===== config.mk =====
export PLATFORM = asap7
export DESIGN_NAME = zx_frame_gate
export DESIGN_NICKNAME = d
export VERILOG_FILES = /design/src/rtl/zx_frame_gate.sv
export SDC_FILE = /design/constraint.sdc
export NUM_CORES = 1
export LEC_CHECK = 0
export BUFFER_PORTS_ARGS = -buffer_cell BUFx3_ASAP7_75t_R
export CAP_MARGIN = 40
export CORE_UTILIZATION = 46
export CORNER = BC
export DETAILED_ROUTE_END_ITERATION = 10
export PLACE_DENSITY = 0.71
export SYNTH_ARGS = -nofsm -noshare
export SYNTH_HDL_FRONTEND = slang
export SYNTH_SLANG_ARGS = --single-unit

===== constraint.sdc =====
# times in ps, capacitances in fF
create_clock -name ZX_PIX_CLK -period 180 [get_ports ZX_PIX_CLK]
set_input_delay 18 -clock ZX_PIX_CLK [delete_from_list [all_inputs] [get_ports ZX_PIX_CLK]]
set_output_delay 18 -clock ZX_PIX_CLK [all_outputs]
set_load 10 [all_outputs]

===== src/rtl/zx_frame_gate.sv =====
// Frame-capture sequencer: aligns capture to ZX sync edges, crops the active window and drives DCMI strobes.
// Optional colour-bar generator is enabled by defining ZX_FRAME_GATE_PATTERN_EN.
module zx_frame_gate #(
  parameter int CNT_W   = 10,
  parameter int H_START = 64,
  parameter int H_LEN   = 256,
  parameter int V_START = 48,
  parameter int V_LEN   = 192
) (
  input  logic        ZX_PIX_CLK,
  input  logic        reset,
  input  logic [3:0]  zx_rgbi,
  input  logic        zx_hs,
  input  logic        zx_vs,
  input  logic        cfg_enable,
  input  logic        cfg_single,
  input  logic [3:0]  cfg_skip,
  input  logic        cfg_pattern,
  input  logic        arm,
  output logic [7:0]  dcmi_data,
  output logic        dcmi_vsync,
  output logic        dcmi_hsync,
  output logic        dcmi_pix_en,
  output logic        busy,
  output logic        frame_done,
  output logic [15:0] frame_cnt
);

  typedef enum logic [1:0] {IDLE, WAIT_VS, CAPTURE, SKIP} state_t;

  localparam logic [CNT_W-1:0] CNT_MAX = '1;
  localparam logic [CNT_W:0]   H_LO = (CNT_W+1)'(H_START);
  localparam logic [CNT_W:0]   H_HI = (CNT_W+1)'(H_START + H_LEN);
  localparam logic [CNT_W:0]   V_LO = (CNT_W+1)'(V_START);
  localparam logic [CNT_W:0]   V_HI = (CNT_W+1)'(V_START + V_LEN);

  state_t           state, state_nxt;
  logic [3:0]       skip_cnt, skip_cnt_nxt;
  logic             done_nxt;
  logic             hs_d, vs_d;
  logic             hs_rise, vs_rise;
  logic [CNT_W-1:0] h_cnt, v_cnt;
  logic             in_h, in_v;
  logic             line_vld;
  logic [3:0]       pix_src;

  function automatic logic [CNT_W-1:0] sat_inc(input logic [CNT_W-1:0] v);
    return (v == CNT_MAX) ? v : v + CNT_W'(1);
  endfunction

  assign hs_rise  = zx_hs & ~hs_d;
  assign vs_rise  = zx_vs & ~vs_d;
  assign in_h     = ({1'b0, h_cnt} >= H_LO) && ({1'b0, h_cnt} < H_HI);
  assign in_v     = ({1'b0, v_cnt} >= V_LO) && ({1'b0, v_cnt} < V_HI);
  assign line_vld = (state == CAPTURE) && in_v && in_h;
  assign busy     = (state != IDLE);

`ifdef ZX_FRAME_GATE_PATTERN_EN
  assign pix_src = cfg_pattern ? h_cnt[6:3] : zx_rgbi;
`else
  logic unused_cfg_pattern;
  assign unused_cfg_pattern = cfg_pattern;
  assign pix_src = zx_rgbi;
`endif

  // Config (other than cfg_enable) only matters at the transitions below.
  always_comb begin
    state_nxt    = state;
    skip_cnt_nxt = skip_cnt;
    done_nxt     = 1'b0;
    case (state)
      IDLE: begin
        if (cfg_enable && (!cfg_single || arm))
          state_nxt = WAIT_VS;
      end
      WAIT_VS: begin
        if (!cfg_enable)
          state_nxt = IDLE;
        else if (vs_rise)
          state_nxt = CAPTURE;
      end
      CAPTURE: begin
        if (vs_rise) begin
          done_nxt = 1'b1;
          if (cfg_single || !cfg_enable) begin
            state_nxt = IDLE;
          end else if (cfg_skip != 4'd0) begin
            skip_cnt_nxt = cfg_skip;
            state_nxt    = SKIP;
          end
        end
      end
      SKIP: begin
        if (!cfg_enable) begin
          state_nxt = IDLE;
        end else if (vs_rise) begin
          skip_cnt_nxt = skip_cnt - 4'd1;
          if (skip_cnt == 4'd1)
            state_nxt = CAPTURE;
        end
      end
      default: state_nxt = IDLE;
    endcase
  end

  // Stage p1: counters, sequencer state and registered DCMI outputs
  always_ff @(posedge ZX_PIX_CLK) begin
    if (!reset) begin
      hs_d        <= 1'b0;
      vs_d        <= 1'b0;
      h_cnt       <= '0;
      v_cnt       <= '0;
      state       <= IDLE;
      skip_cnt    <= '0;
      frame_cnt   <= '0;
      frame_done  <= 1'b0;
      dcmi_data   <= '0;
      dcmi_vsync  <= 1'b0;
      dcmi_hsync  <= 1'b0;
      dcmi_pix_en <= 1'b0;
    end else begin
      hs_d     <= zx_hs;
      vs_d     <= zx_vs;
      h_cnt    <= hs_rise ? '0 : sat_inc(h_cnt);
      if (vs_rise)
        v_cnt <= '0;
      else if (hs_rise)
        v_cnt <= sat_inc(v_cnt);
      state    <= state_nxt;
      skip_cnt <= skip_cnt_nxt;
      frame_done <= done_nxt;
      if (done_nxt)
        frame_cnt <= frame_cnt + 16'd1;
      dcmi_vsync  <= (state == CAPTURE) && in_v;
      dcmi_hsync  <= line_vld;
      dcmi_data   <= line_vld ? {4'b0000, pix_src} : 8'h00;
      dcmi_pix_en <= (state != IDLE);
    end
  end

endmodule


---- Word-level counts from Yosys, hierarchy flattened ----
Index checks and enable logic that the tools add are counted.
W data, S select, Z words.
cells by class
  add/subtract/negate cells ............... 4
  magnitude comparators ................... 4
  eq/ne operators ......................... 16
  multiplexer cells ....................... 18
  bitwise logic cells ..................... 6
  reduce and logical (&&, ||, !) cells .... 19
operators by type and width
  operator                 number
  $add A10 B1 Y10 const B  2
  $eq A10 B10 Y1 const B   2
  $mux W4                  5
  $mux W2                  9
  $add A16 B1 Y16 const B  1
  $reduce_and A6 Y1        2
  $ge A10 B6 Y1 const B    1
  $ge A10 B7 Y1 const B    1
  $lt A10 B8 Y1 const B    1
  $lt A10 B9 Y1 const B    1
  $ne A2 B2 Y1 const B     5
  $ne A3 B3 Y1 const B     3
  $pmux W2 S4              1
  $pmux W4 S2              1
  $logic_and A1 B1 Y1      5
  $eq A2 B2 Y1 const B     2
  $eq A4 B1 Y1 const B     1
  $not A1 Y1               4
  $reduce_and A2 Y1        2
  $reduce_bool A2 Y1       2
  $reduce_bool A4 Y1       1
  $reduce_or A2 Y1         2
  $sub A4 B1 Y4 const B    1
  $ne A3 B1 Y1 const B     1
  7 further kinds          11
storage, ports and cells
  register bits after elaboration ......... 56
  input bits .............................. 16
  output and inout port bits .............. 29
  word-level logic and storage cells ...... 80

---- Logic depth before layout (Yosys ltp) ----
Gate-level depths: netlist of run 1.
  word-level depth ........................ 5
  depth in mapped cells ................... 5
  mapped depth without buffers ............ 4

---- Worst setup path before layout of run 1 ----
Ideal clock, no wire load.
  path kind ............................... reg2reg
  start point ............................. register frame_cnt[2]
  end point ............................... register frame_cnt[10]
  setup time .............................. 14.9 ps
  data arrival time ....................... 160.9 ps
  required time ........................... 165.1 ps
  slack ................................... 4.2 ps
  cell stages (with the launch flop) ...... 6
  path buffers ............................ 1
  period minus slack after synthesis ...... 175.8 ps
  cell sequence ........................... DFFHQNx1 OR3x1 OR4x1 BUFx6f OR5x1 AOI21x1
on the way
  word-level cells in the longest chain between the ends .. 1
ends and longest elaborated chain
  what                    RTL line  RTL
  start, declared         26        output logic [15:0] frame_cnt
  start signal, assigned  133       frame_cnt <= frame_cnt + 16'd1;
  $add A16 B1 Y16         133
No other way between the ends.
A chain may end at the register's enable or synchronous reset.

---- Final worst setup path of run 1 ----
  start point ............................. register state[0]
  end point ............................... output port busy
on the way
  word-level cells in the longest chain between the ends .. 1
ends and longest elaborated chain
  what                    RTL line  RTL
  start, declared         37        state_t state, state_nxt;
  start signal, assigned  129       state <= state_nxt;
  $reduce_bool A2 Y1      56        assign busy = (state != IDLE);
  end, declared           24        output logic busy,
No other way between the ends.

==> results.sh, run 1 <==
export IMPL_port_buffers=39
export IMPL_cts_made_buffers=5
export IMPL_synth_seq_cells=52
export IMPL_fmaxAchievable_mhz=5790
export IMPL_reg2reg_depth=4
export IMPL_cp_cell_sequence="BUFx3, NAND2x1, BUFx3"
export IMPL_fillers=439
export IMPL_setup_violations=0
export IMPL_worstPathRequired_ps=162
export IMPL_min_period_ps=173
export IMPL_crit_path_end_kind="output pin"
export IMPL_grt_max_degree=18
export IMPL_grt_pass1_vias=2694
export IMPL_ys_top_cells_by_area="DFFHQNx1 (39%), INVx1 (5.1%), OR4x1 (4.5%)"
export IMPL_start_util_pct=47.5
export IMPL_cts_max_level=2
export IMPL_fin_tns_setup_ps=0
export IMPL_fin_worst_skew_ps=3.73
export IMPL_cap_violations=0
export IMPL_placement_rows=33
export IMPL_grt_use_total_pct=6.75
export IMPL_postRouteWirelength_um=675
export IMPL_min_path_type="in2reg"
export IMPL_die_h_um=11.1
export IMPL_drc=0
export IMPL_maxSlewViolCount=0
export IMPL_clk_latency_ps=43
export IMPL_worst_pin_slew_ps=42.3
export IMPL_wl_m2_um=289
export IMPL_firstDrtPassIters=4
export IMPL_finalCritPeriodShare_pct=95.9
export IMPL_multi_input_area_um2=20.1
export IMPL_synth_top_cell_area_share_pct=39.5
export IMPL_crit_start="state[0]"
export IMPL_grt_overflow_total=0
export IMPL_drt_antenna_violating_nets=0
export IMPL_syn_area_per_cell_um2=0.127
export IMPL_crit_path_start_kind="register"
export IMPL_timing_hold_ws_ps=6.53
export IMPL_dp_hpwl_um=500
export IMPL_cts_sinks=52
export IMPL_area_growth_syn_to_layout_pct=22.8
export IMPL_critical_path_class="reg2out"
export IMPL_nNetsFinal=394
export IMPL_synthesis_area_um2=38.4
export IMPL_final_cells=445
export IMPL_root_buffer="BUFx2"
export IMPL_critical_path_slowest_cell="DFFHQNx2"
export IMPL_vias=2838
export IMPL_rsz0062_at_grt="no"
export IMPL_cts_tree="done"
export IMPL_seq_area_um2=15.2
export IMPL_grt_pass1_wl_um=1110
export IMPL_status="finished, final reports clean"
export IMPL_worstPathArrival_ps=155
export IMPL_p_leak_nw=31.2
export IMPL_pin_count=45
export IMPL_die_x_um=11.1
export IMPL_wl_m3_um=308
export IMPL_drt_iter0_markers=68
export IMPL_drt_vias_per_instance=6.38
export IMPL_power_density_nw_per_um2=18100
export IMPL_ys_types=30
export IMPL_place_inst=419
export IMPL_slowest_delay_ps=48
export IMPL_wl_m4_um=57
export IMPL_peakVddDrop_mv=6.54
export IMPL_antenna_cells=0
export IMPL_postSynthCellCount=302
export IMPL_hold_depth=5
export IMPL_yosys_warnings=1
export IMPL_wire_per_inst_um=1.52
export IMPL_drive_gt1_share_pct=38.8
export IMPL_crit_fanout=9
export IMPL_slew_headroom_pct=86.8
export IMPL_r2r_start="h_cnt[3]"
export IMPL_coreArea_um2=80.8
export IMPL_min_delay_start="cfg_skip[0]"
export IMPL_yosysTopAreaCell="DFFHQNx1"
export IMPL_cts_buffer_depth=2
export IMPL_seq_area_frac_synth_pct=39.5
export IMPL_path_common_cell="BUFx3"
export IMPL_clk_pin_slew_ps=36
export IMPL_dieArea_um2=124
export IMPL_hold_violations=0
export IMPL_gp_congestion=0.556
-- state kept, by name, indices dropped and copies added, names as in the netlist --
| name | count |
|---|---|
| h_cnt | 10 |
| dcmi_pix_en | 1 |
| vs_d | 1 |
| state | 2 |
| frame_done | 1 |
| v_cnt | 10 |
| frame_cnt | 16 |
| dcmi_data | 4 |
| skip_cnt | 4 |
| hs_d | 1 |
| dcmi_hsync | 1 |
| dcmi_vsync | 1 |
-- Yosys cell counts --
| cell | instances |
|---|---|
| XNOR2x2 | 4 |
| AND5x2 | 2 |
| NOR2x1 | 12 |
| OAI21x1 | 12 |
| TIELOx1 | 1 |
| AND3x2 | 2 |
| AND2x2 | 18 |
| AOI21x1 | 5 |
| AO21x1 | 10 |
| AOI211x1 | 3 |
| OA31x2 | 1 |
| AND5x1 | 6 |
| AOI22x1 | 2 |
| BUFx2 | 10 |
| NOR3x1 | 2 |
| OA21x2 | 12 |
| NAND2x1 | 16 |
| DFFHQNx1 | 52 |
| OA211x2 | 12 |
| OR4x1 | 17 |
| OR5x1 | 4 |
| AND3x1 | 18 |
| AO32x1 | 3 |
| INVx1 | 45 |
| OR2x2 | 6 |
| AO31x2 | 2 |
| AND4x1 | 5 |
| OR3x1 | 17 |
| BUFx6f | 2 |
| BUFx3 | 1 |
-- metal layers --
metal / GRT usage, % / vias up / part of all wire (%)
M5: 2.24 / 0 / 2.8
M2: 15.6 / 1499 / 43
M4: 1.93 / 27 / 8.4
M6: 0 / 0 / 0
M3: 13.1 / 111 / 46
M7: 0 / - / 0
M1: - / 1201 / -
-- cells by family (layout without fill, tap and decap cells) --
kind of cell,Yosys count,in the layout,synth area share [%]
compound gates,62,62,19.1
buf+inv,58,132,8.01
xor+xnor,4,4,1.67
flops,52,52,39.5
simple gates,125,125,31.6
other cells,1,4,0.114
-- final timing paths --
path | end | slack (ps)
min | skip_cnt[0] | 7
max | busy | 7
min reg2reg | v_cnt[9] | 44
max reg2reg | h_cnt[8] | 9
-- final cells by class --
type / instances / share of cell area (%)
multi-input cells: 191 / 42.7
flip-flops and latches: 52 / 32.2
repair buffers: 79 / 14.1
inverters: 45 / 4.18
well taps: 66 / 4.08
clock buffers: 7 / 2.20
tie cells: 4 / 0.371
clock inverters: 1 / 0.155
-- power breakdown --
| group | switching, mW | internal, mW | total [mW] |
|---|---|---|---|
| clock network | 0.149 | 0.154 | 0.303 |
| logic | 0.0586 | 0.0439 | 0.103 |
| registers | 0.00378 | 0.441 | 0.445 |
| total | 0.211 | 0.639 | 0.851 |
-- worst max-delay path: cells and delay by family (launching register included) --
family	cells	cell delay [ps]
DFF	1	48
buffers and inverters	2	45
and+or+nand+nor	1	16
-- cell usage in the layout (no fill, tap or decap), types with 3 or more instances in the layout --
cell type	count
AO32x1	3
AO21x1	10
TIELOx1	4
BUFx3	62
OR2x2	6
AND4x1	5
XNOR2x2	4
OA211x2	12
AND2x2	18
INVx1	45
AOI21x1	5
OA21x2	12
OR3x1	17
OR4x1	17
AND5x1	6
BUFx2	22
AND3x1	18
AOI211x1	3
DFFHQNx1	51
OAI21x1	12
NOR2x1	12
NAND2x1	16
OR5x1	4
-- through the flow --
| step | util (%) | setup WS, ps | power (mW) | instance area, um^2 |
|---|---|---|---|---|
| floorplan | - | 4.17 | 0.534 | 38.5 |
| global placement | 55.3 | 11.2 | 0.554 | 44.7 |
| detailed placement | 55.3 | 10.4 | 0.554 | 44.7 |
| CTS | 58.3 | 7.26 | 0.854 | 47.1 |
| global route | 58.3 | 2.17 | 0.870 | 47.1 |
| finish | 58.3 | 7.37 | 0.851 | 47.1 |
-- repair_timing --
action                                  4_1_cts  5_1_grt
gates resized for setup                       1        0
setup buffers                                 1        0
endpoints found under the setup margin        1        0
hold buffers                                 17        0
hold endpoints to repair                     11        0
(Power assumes the default switching activity.)
==> run 2, diff against run 1 <==
Settings changed: CORE_UTILIZATION 46 to 29, GPL_ROUTABILITY_DRIVEN from default to 0, PLACE_DENSITY 0.71 to default, PLACE_DENSITY_LB_ADDON from default to 0.05.
==> results.sh, run 2 (synthesized netlist as in run 1, its figures left out) <==
export IMPL_critical_path_slowest_cell="DFFHQNx1"
export IMPL_crit_fanout=5
export IMPL_mostFrequentLayoutCell="BUFx3"
export IMPL_drt_iter0_markers=67
export IMPL_drt_antenna_violating_nets=0
export IMPL_place_inst=443
export IMPL_cts_max_level=2
export IMPL_cts_tree="done"
export IMPL_grt_use_total_pct=5.41
export IMPL_final_cells=467
export IMPL_dieArea_um2=182
export IMPL_grt_pass1_wl_um=1250
export IMPL_cts_sinks=52
export IMPL_path_common_cell="BUFx3"
export IMPL_die_h_um=13.5
export IMPL_dp_slack_ps=11.2
export IMPL_worstPathArrival_ps=153
export IMPL_min_path_type="in2reg"
export IMPL_worstPathRequired_ps=162
export IMPL_maxSlewViolCount=0
export IMPL_reg_top3="frame_cnt: 16 flops, h_cnt: 10 flops, v_cnt: 10 flops"
export IMPL_crit_path_start_kind="register"
export IMPL_start_util_pct=29.6
export IMPL_cts_buffer_depth=2
export IMPL_root_buffer="BUFx4"
export IMPL_clk_latency_ps=45
export IMPL_dp_hpwl_um=580
export IMPL_p_leak_nw=31.8
export IMPL_status="finished, final reports clean"
export IMPL_postRouteWirelength_um=772
export IMPL_drt_vias_per_instance=6.19
export IMPL_slew_headroom_pct=86.0
export IMPL_largest_reg_flops=16
export IMPL_die_x_um=13.5
export IMPL_layout_common_cells="BUFx3 (66), DFFHQNx1 (52), INVx1 (45), AND2x2 (18), AND3x1 (18)"
export IMPL_drc=0
export IMPL_top_register="frame_cnt"
export IMPL_peakVddDrop_mv=4.50
export IMPL_drive_gt1_share_pct=39.2
export IMPL_placement_rows=42
export IMPL_setup_violations=0
export IMPL_grt_overflow_total=0
export IMPL_fin_tns_setup_ps=0
export IMPL_ctsResizeCount=0
export IMPL_grt_pass1_vias=2792
export IMPL_cp_cell_sequence="BUFx3, NAND2x1, BUFx3"
export IMPL_worst_pin_slew_ps=44.8
export IMPL_power_density_nw_per_um2=17000
export IMPL_nNetsFinal=398
export IMPL_firstDrtPassIters=2
export IMPL_crit_path_end_kind="output pin"
export IMPL_area_growth_syn_to_layout_pct=24.8
export IMPL_wire_per_inst_um=1.65
export IMPL_rsz0062_at_grt="no"
export IMPL_critPathBufInv=2
export IMPL_setup_ws_ps=9.33
export IMPL_finalCritPeriodShare_pct=94.8
export IMPL_hold_violations=0
export IMPL_fin_worst_skew_ps=2.81
export IMPL_critPathTopFamily="flip-flops"
export IMPL_vias=2890
export IMPL_port_buffers=39
export IMPL_cts_made_buffers=5
export IMPL_critical_path_class="reg2out"
export IMPL_fmaxAchievable_mhz=5860
export IMPL_cap_violations=0
export IMPL_antenna_cells=0
export IMPL_slowest_delay_ps=48
export IMPL_grt_max_degree=18
export IMPL_final_util_pct=36.9
export IMPL_coreArea_um2=130
export IMPL_clk_pin_slew_ps=22
export IMPL_pin_count=45
export IMPL_min_period_ps=171
-- run 2: cell count changes in the layout (fill, tap and decap cells not counted), sizes merged --
| cell | delta |
|---|---|
| BUF | +4 |
-- run 2: worst paths after layout --
| check | start | endpoint | slack [ps] | cells past startpoint |
|---|---|---|---|---|
| worst min-delay path | cfg_skip[0] | skip_cnt[0] | 6 | 5 |
| worst max register to register | state[1] | frame_cnt[12] | 13 | 4 |
| worst max-delay path | state[1] | busy | 9 | 3 |
| worst min register to register | frame_cnt[14] | frame_cnt[14] | 45 | 1 |
-- run 2: repair_timing --
item / 4_1_cts / 5_1_grt
hold buffers: 15 / 0
setup endpoints to repair: 1 / 0
hold endpoints to repair: 14 / 0
setup buffers: 1 / 0
-- run 2: per-layer routing --
metal	up-vias	global-route usage (%)	routed length [um]
M5	0	2.35	32
M6	0	0	0
M3	98	10.6	371
M4	39	1.63	40
M2	1544	11.9	327
M7	-	0	0
M1	1209	-	-
-- run 2: power breakdown --
| group | switching, mW | internal (mW) | leakage [nW] | total [mW] |
|---|---|---|---|---|
| clock network | 0.149 | 0.115 | 0.701 | 0.264 |
| registers | 0.00431 | 0.440 | 8.55 | 0.444 |
| logic | 0.0596 | 0.0463 | 22.5 | 0.106 |
-- run 2: metrics by stage --
stage	hold slack (ps)	power (mW)	instance area, um^2
final	5.84	0.814	47.9
after global routing	3.51	0.838	47.9
after CTS	4.56	0.822	47.9
after detailed placement	32.2	0.560	45.8
after global placement	32.0	0.560	45.8
after floorplan	20.9	0.534	38.5
-- run 2: final cells by class --
class,instances,area (um^2)
tie,4,0.175
clock buffer,7,0.816
inverter,45,1.97
timing repair buffer,83,7.16
multi-input combinational,191,20.1
clock inverter,1,0.0729
sequential,52,15.2
tap,84,2.45
fill,669,81.9
-- run 2: worst register-to-register path, stage by stage, from the launching register on --
cell and delay (ps):
DFFHQNx1 48, INVx1 26, AND5x1 42, AND5x1 33, AO21x1 13
==> run 3, diff against run 2 <==
Settings changed: CELL_PAD_IN_SITES_DETAIL_PLACEMENT from default to 0, CELL_PAD_IN_SITES_GLOBAL_PLACEMENT from default to 1.
==> results.sh, run 3 (synthesized netlist as in run 1, its figures left out) <==
export IMPL_die_h_um=13.5
export IMPL_fillers=682
export IMPL_final_util_pct=37.2
export IMPL_nNetsFinal=401
export IMPL_fin_tns_setup_ps=0
export IMPL_top_register="frame_cnt"
export IMPL_clk_latency_ps=46
export IMPL_reg_top3="frame_cnt: 16 flops, h_cnt: 10 flops, v_cnt: 10 flops"
export IMPL_timing_hold_ws_ps=6.34
export IMPL_coreArea_um2=130
export IMPL_cts_buffer_depth=2
export IMPL_power_density_nw_per_um2=17700
export IMPL_wire_per_inst_um=1.64
export IMPL_dp_slack_ps=4.22
export IMPL_worst_pin_slew_ps=43.6
export IMPL_drt_iter0_markers=55
export IMPL_min_period_ps=175
export IMPL_antenna_cells=0
export IMPL_crit_path_start_kind="register"
export IMPL_worstPathArrival_ps=220
export IMPL_grt_pass1_wl_um=1270
export IMPL_critical_path_class="reg2reg"
export IMPL_min_path_type="in2reg"
export IMPL_grt_overflow_total=0
export IMPL_placement_rows=42
export IMPL_root_buffer="BUFx4"
export IMPL_firstDrtPassIters=2
export IMPL_maxSlewViolCount=0
export IMPL_fin_worst_skew_ps=3.78
export IMPL_die_x_um=13.5
export IMPL_drt_antenna_violating_nets=0
export IMPL_crit_path_end_kind="register"
export IMPL_grt_pass1_vias=2819
export IMPL_drc=0
export IMPL_setup_ws_ps=4.89
export IMPL_hold_violations=0
export IMPL_cts_tree="done"
export IMPL_status="finished, final reports clean"
export IMPL_grt_use_total_pct=5.48
export IMPL_p_leak_nw=32.1
export IMPL_vias=2891
export IMPL_slew_headroom_pct=86.4
export IMPL_fmaxAchievable_mhz=5710
export IMPL_setup_violations=0
export IMPL_drt_vias_per_instance=6.15
export IMPL_layout_common_cells="BUFx3 (68), DFFHQNx1 (52), INVx1 (45), BUFx2 (19)"
export IMPL_peakVddDrop_mv=5.09
export IMPL_rsz0062_at_grt="no"
export IMPL_area_growth_syn_to_layout_pct=25.7
export IMPL_postRouteWirelength_um=769
export IMPL_largest_reg_flops=16
export IMPL_port_buffers=39
export IMPL_grt_max_degree=18
export IMPL_mostFrequentLayoutCell="BUFx3"
export IMPL_cts_made_buffers=5
export IMPL_pin_count=45
export IMPL_cap_violations=0
export IMPL_start_util_pct=29.6
export IMPL_cts_max_level=2
export IMPL_crit_fanout=7
export IMPL_dp_hpwl_um=575
export IMPL_finalCritPeriodShare_pct=97.3
export IMPL_clk_pin_slew_ps=22
export IMPL_cts_sinks=52
export IMPL_drive_gt1_share_pct=39.6
export IMPL_worstPathRequired_ps=225
export IMPL_dieArea_um2=182
[run 3: cell types whose count changed in the layout (fill, tap and decap cells not counted), sizes merged]
cell / delta
BUF: +3
[run 3: final cells by class]
cell class              count  area [um^2]  area share, %
clock buffers               7         1.02           2.12
tie cells                   4        0.175          0.363
repair buffers             86         7.26           15.0
multi-input cells         191         20.1           41.7
well taps                  84         2.45           5.08
clock inverters             1        0.102          0.212
flip-flops and latches     52         15.2           31.4
inverters                  45         1.97           4.08
[run 3: report_power, final]
part           switching [mW]  internal (mW)  total [mW]
Combinational          0.0592         0.0449       0.104
Clock                   0.152          0.153       0.305
Sequential            0.00409          0.440       0.444
[run 3: routing by layer]
| metal | wire length (um) | up-vias | global-route usage [%] | part of all wire (%) |
|---|---|---|---|---|
| M7 | 0 | - | 0 | 0 |
| M6 | 0 | 0 | 0 | 0 |
| M5 | 36 | 0 | 2.40 | 4.7 |
| M4 | 39 | 37 | 1.72 | 5.1 |
| M3 | 359 | 109 | 10.7 | 47 |
| M2 | 333 | 1530 | 12.1 | 43 |
| M1 | - | 1215 | - | - |
[run 3: critical path, cell delays in order, from the launching register on]
cell and delay, ps:
DFFHQNx1 53, OR3x1 24, OR4x1 35, BUFx3 22, OR4x1 27, AND3x1 12
[run 3: path summary, 6_finish.rpt]
check	end	from	slack (ps)	cells after the start
setup / recovery	frame_cnt[8]	frame_cnt[1]	5	5
hold / removal	dcmi_data[3]	zx_rgbi[3]	6	4
setup reg to reg	frame_cnt[8]	frame_cnt[1]	5	5
hold reg to reg	frame_cnt[14]	frame_cnt[14]	44	1
[run 3: per-stage QoR]
step | area (um^2) | total power, mW | instances
2_1_floorplan | 38.5 | 0.534 | 305
3_3_place_gp | 45.7 | 0.557 | 443
3_5_place_dp | 45.7 | 0.557 | 443
4_1_cts | 48.2 | 0.865 | 470
5_1_grt | 48.2 | 0.882 | 470
6_report | 48.2 | 0.853 | 470
[run 3: repair_timing]
item | in CTS | in global routing
setup buffers | 1 | 0
resized for setup | 0 | 0
hold buffers | 18 | 0
setup endpoints to repair | 1 | 0
hold endpoints to repair | 9 | 0
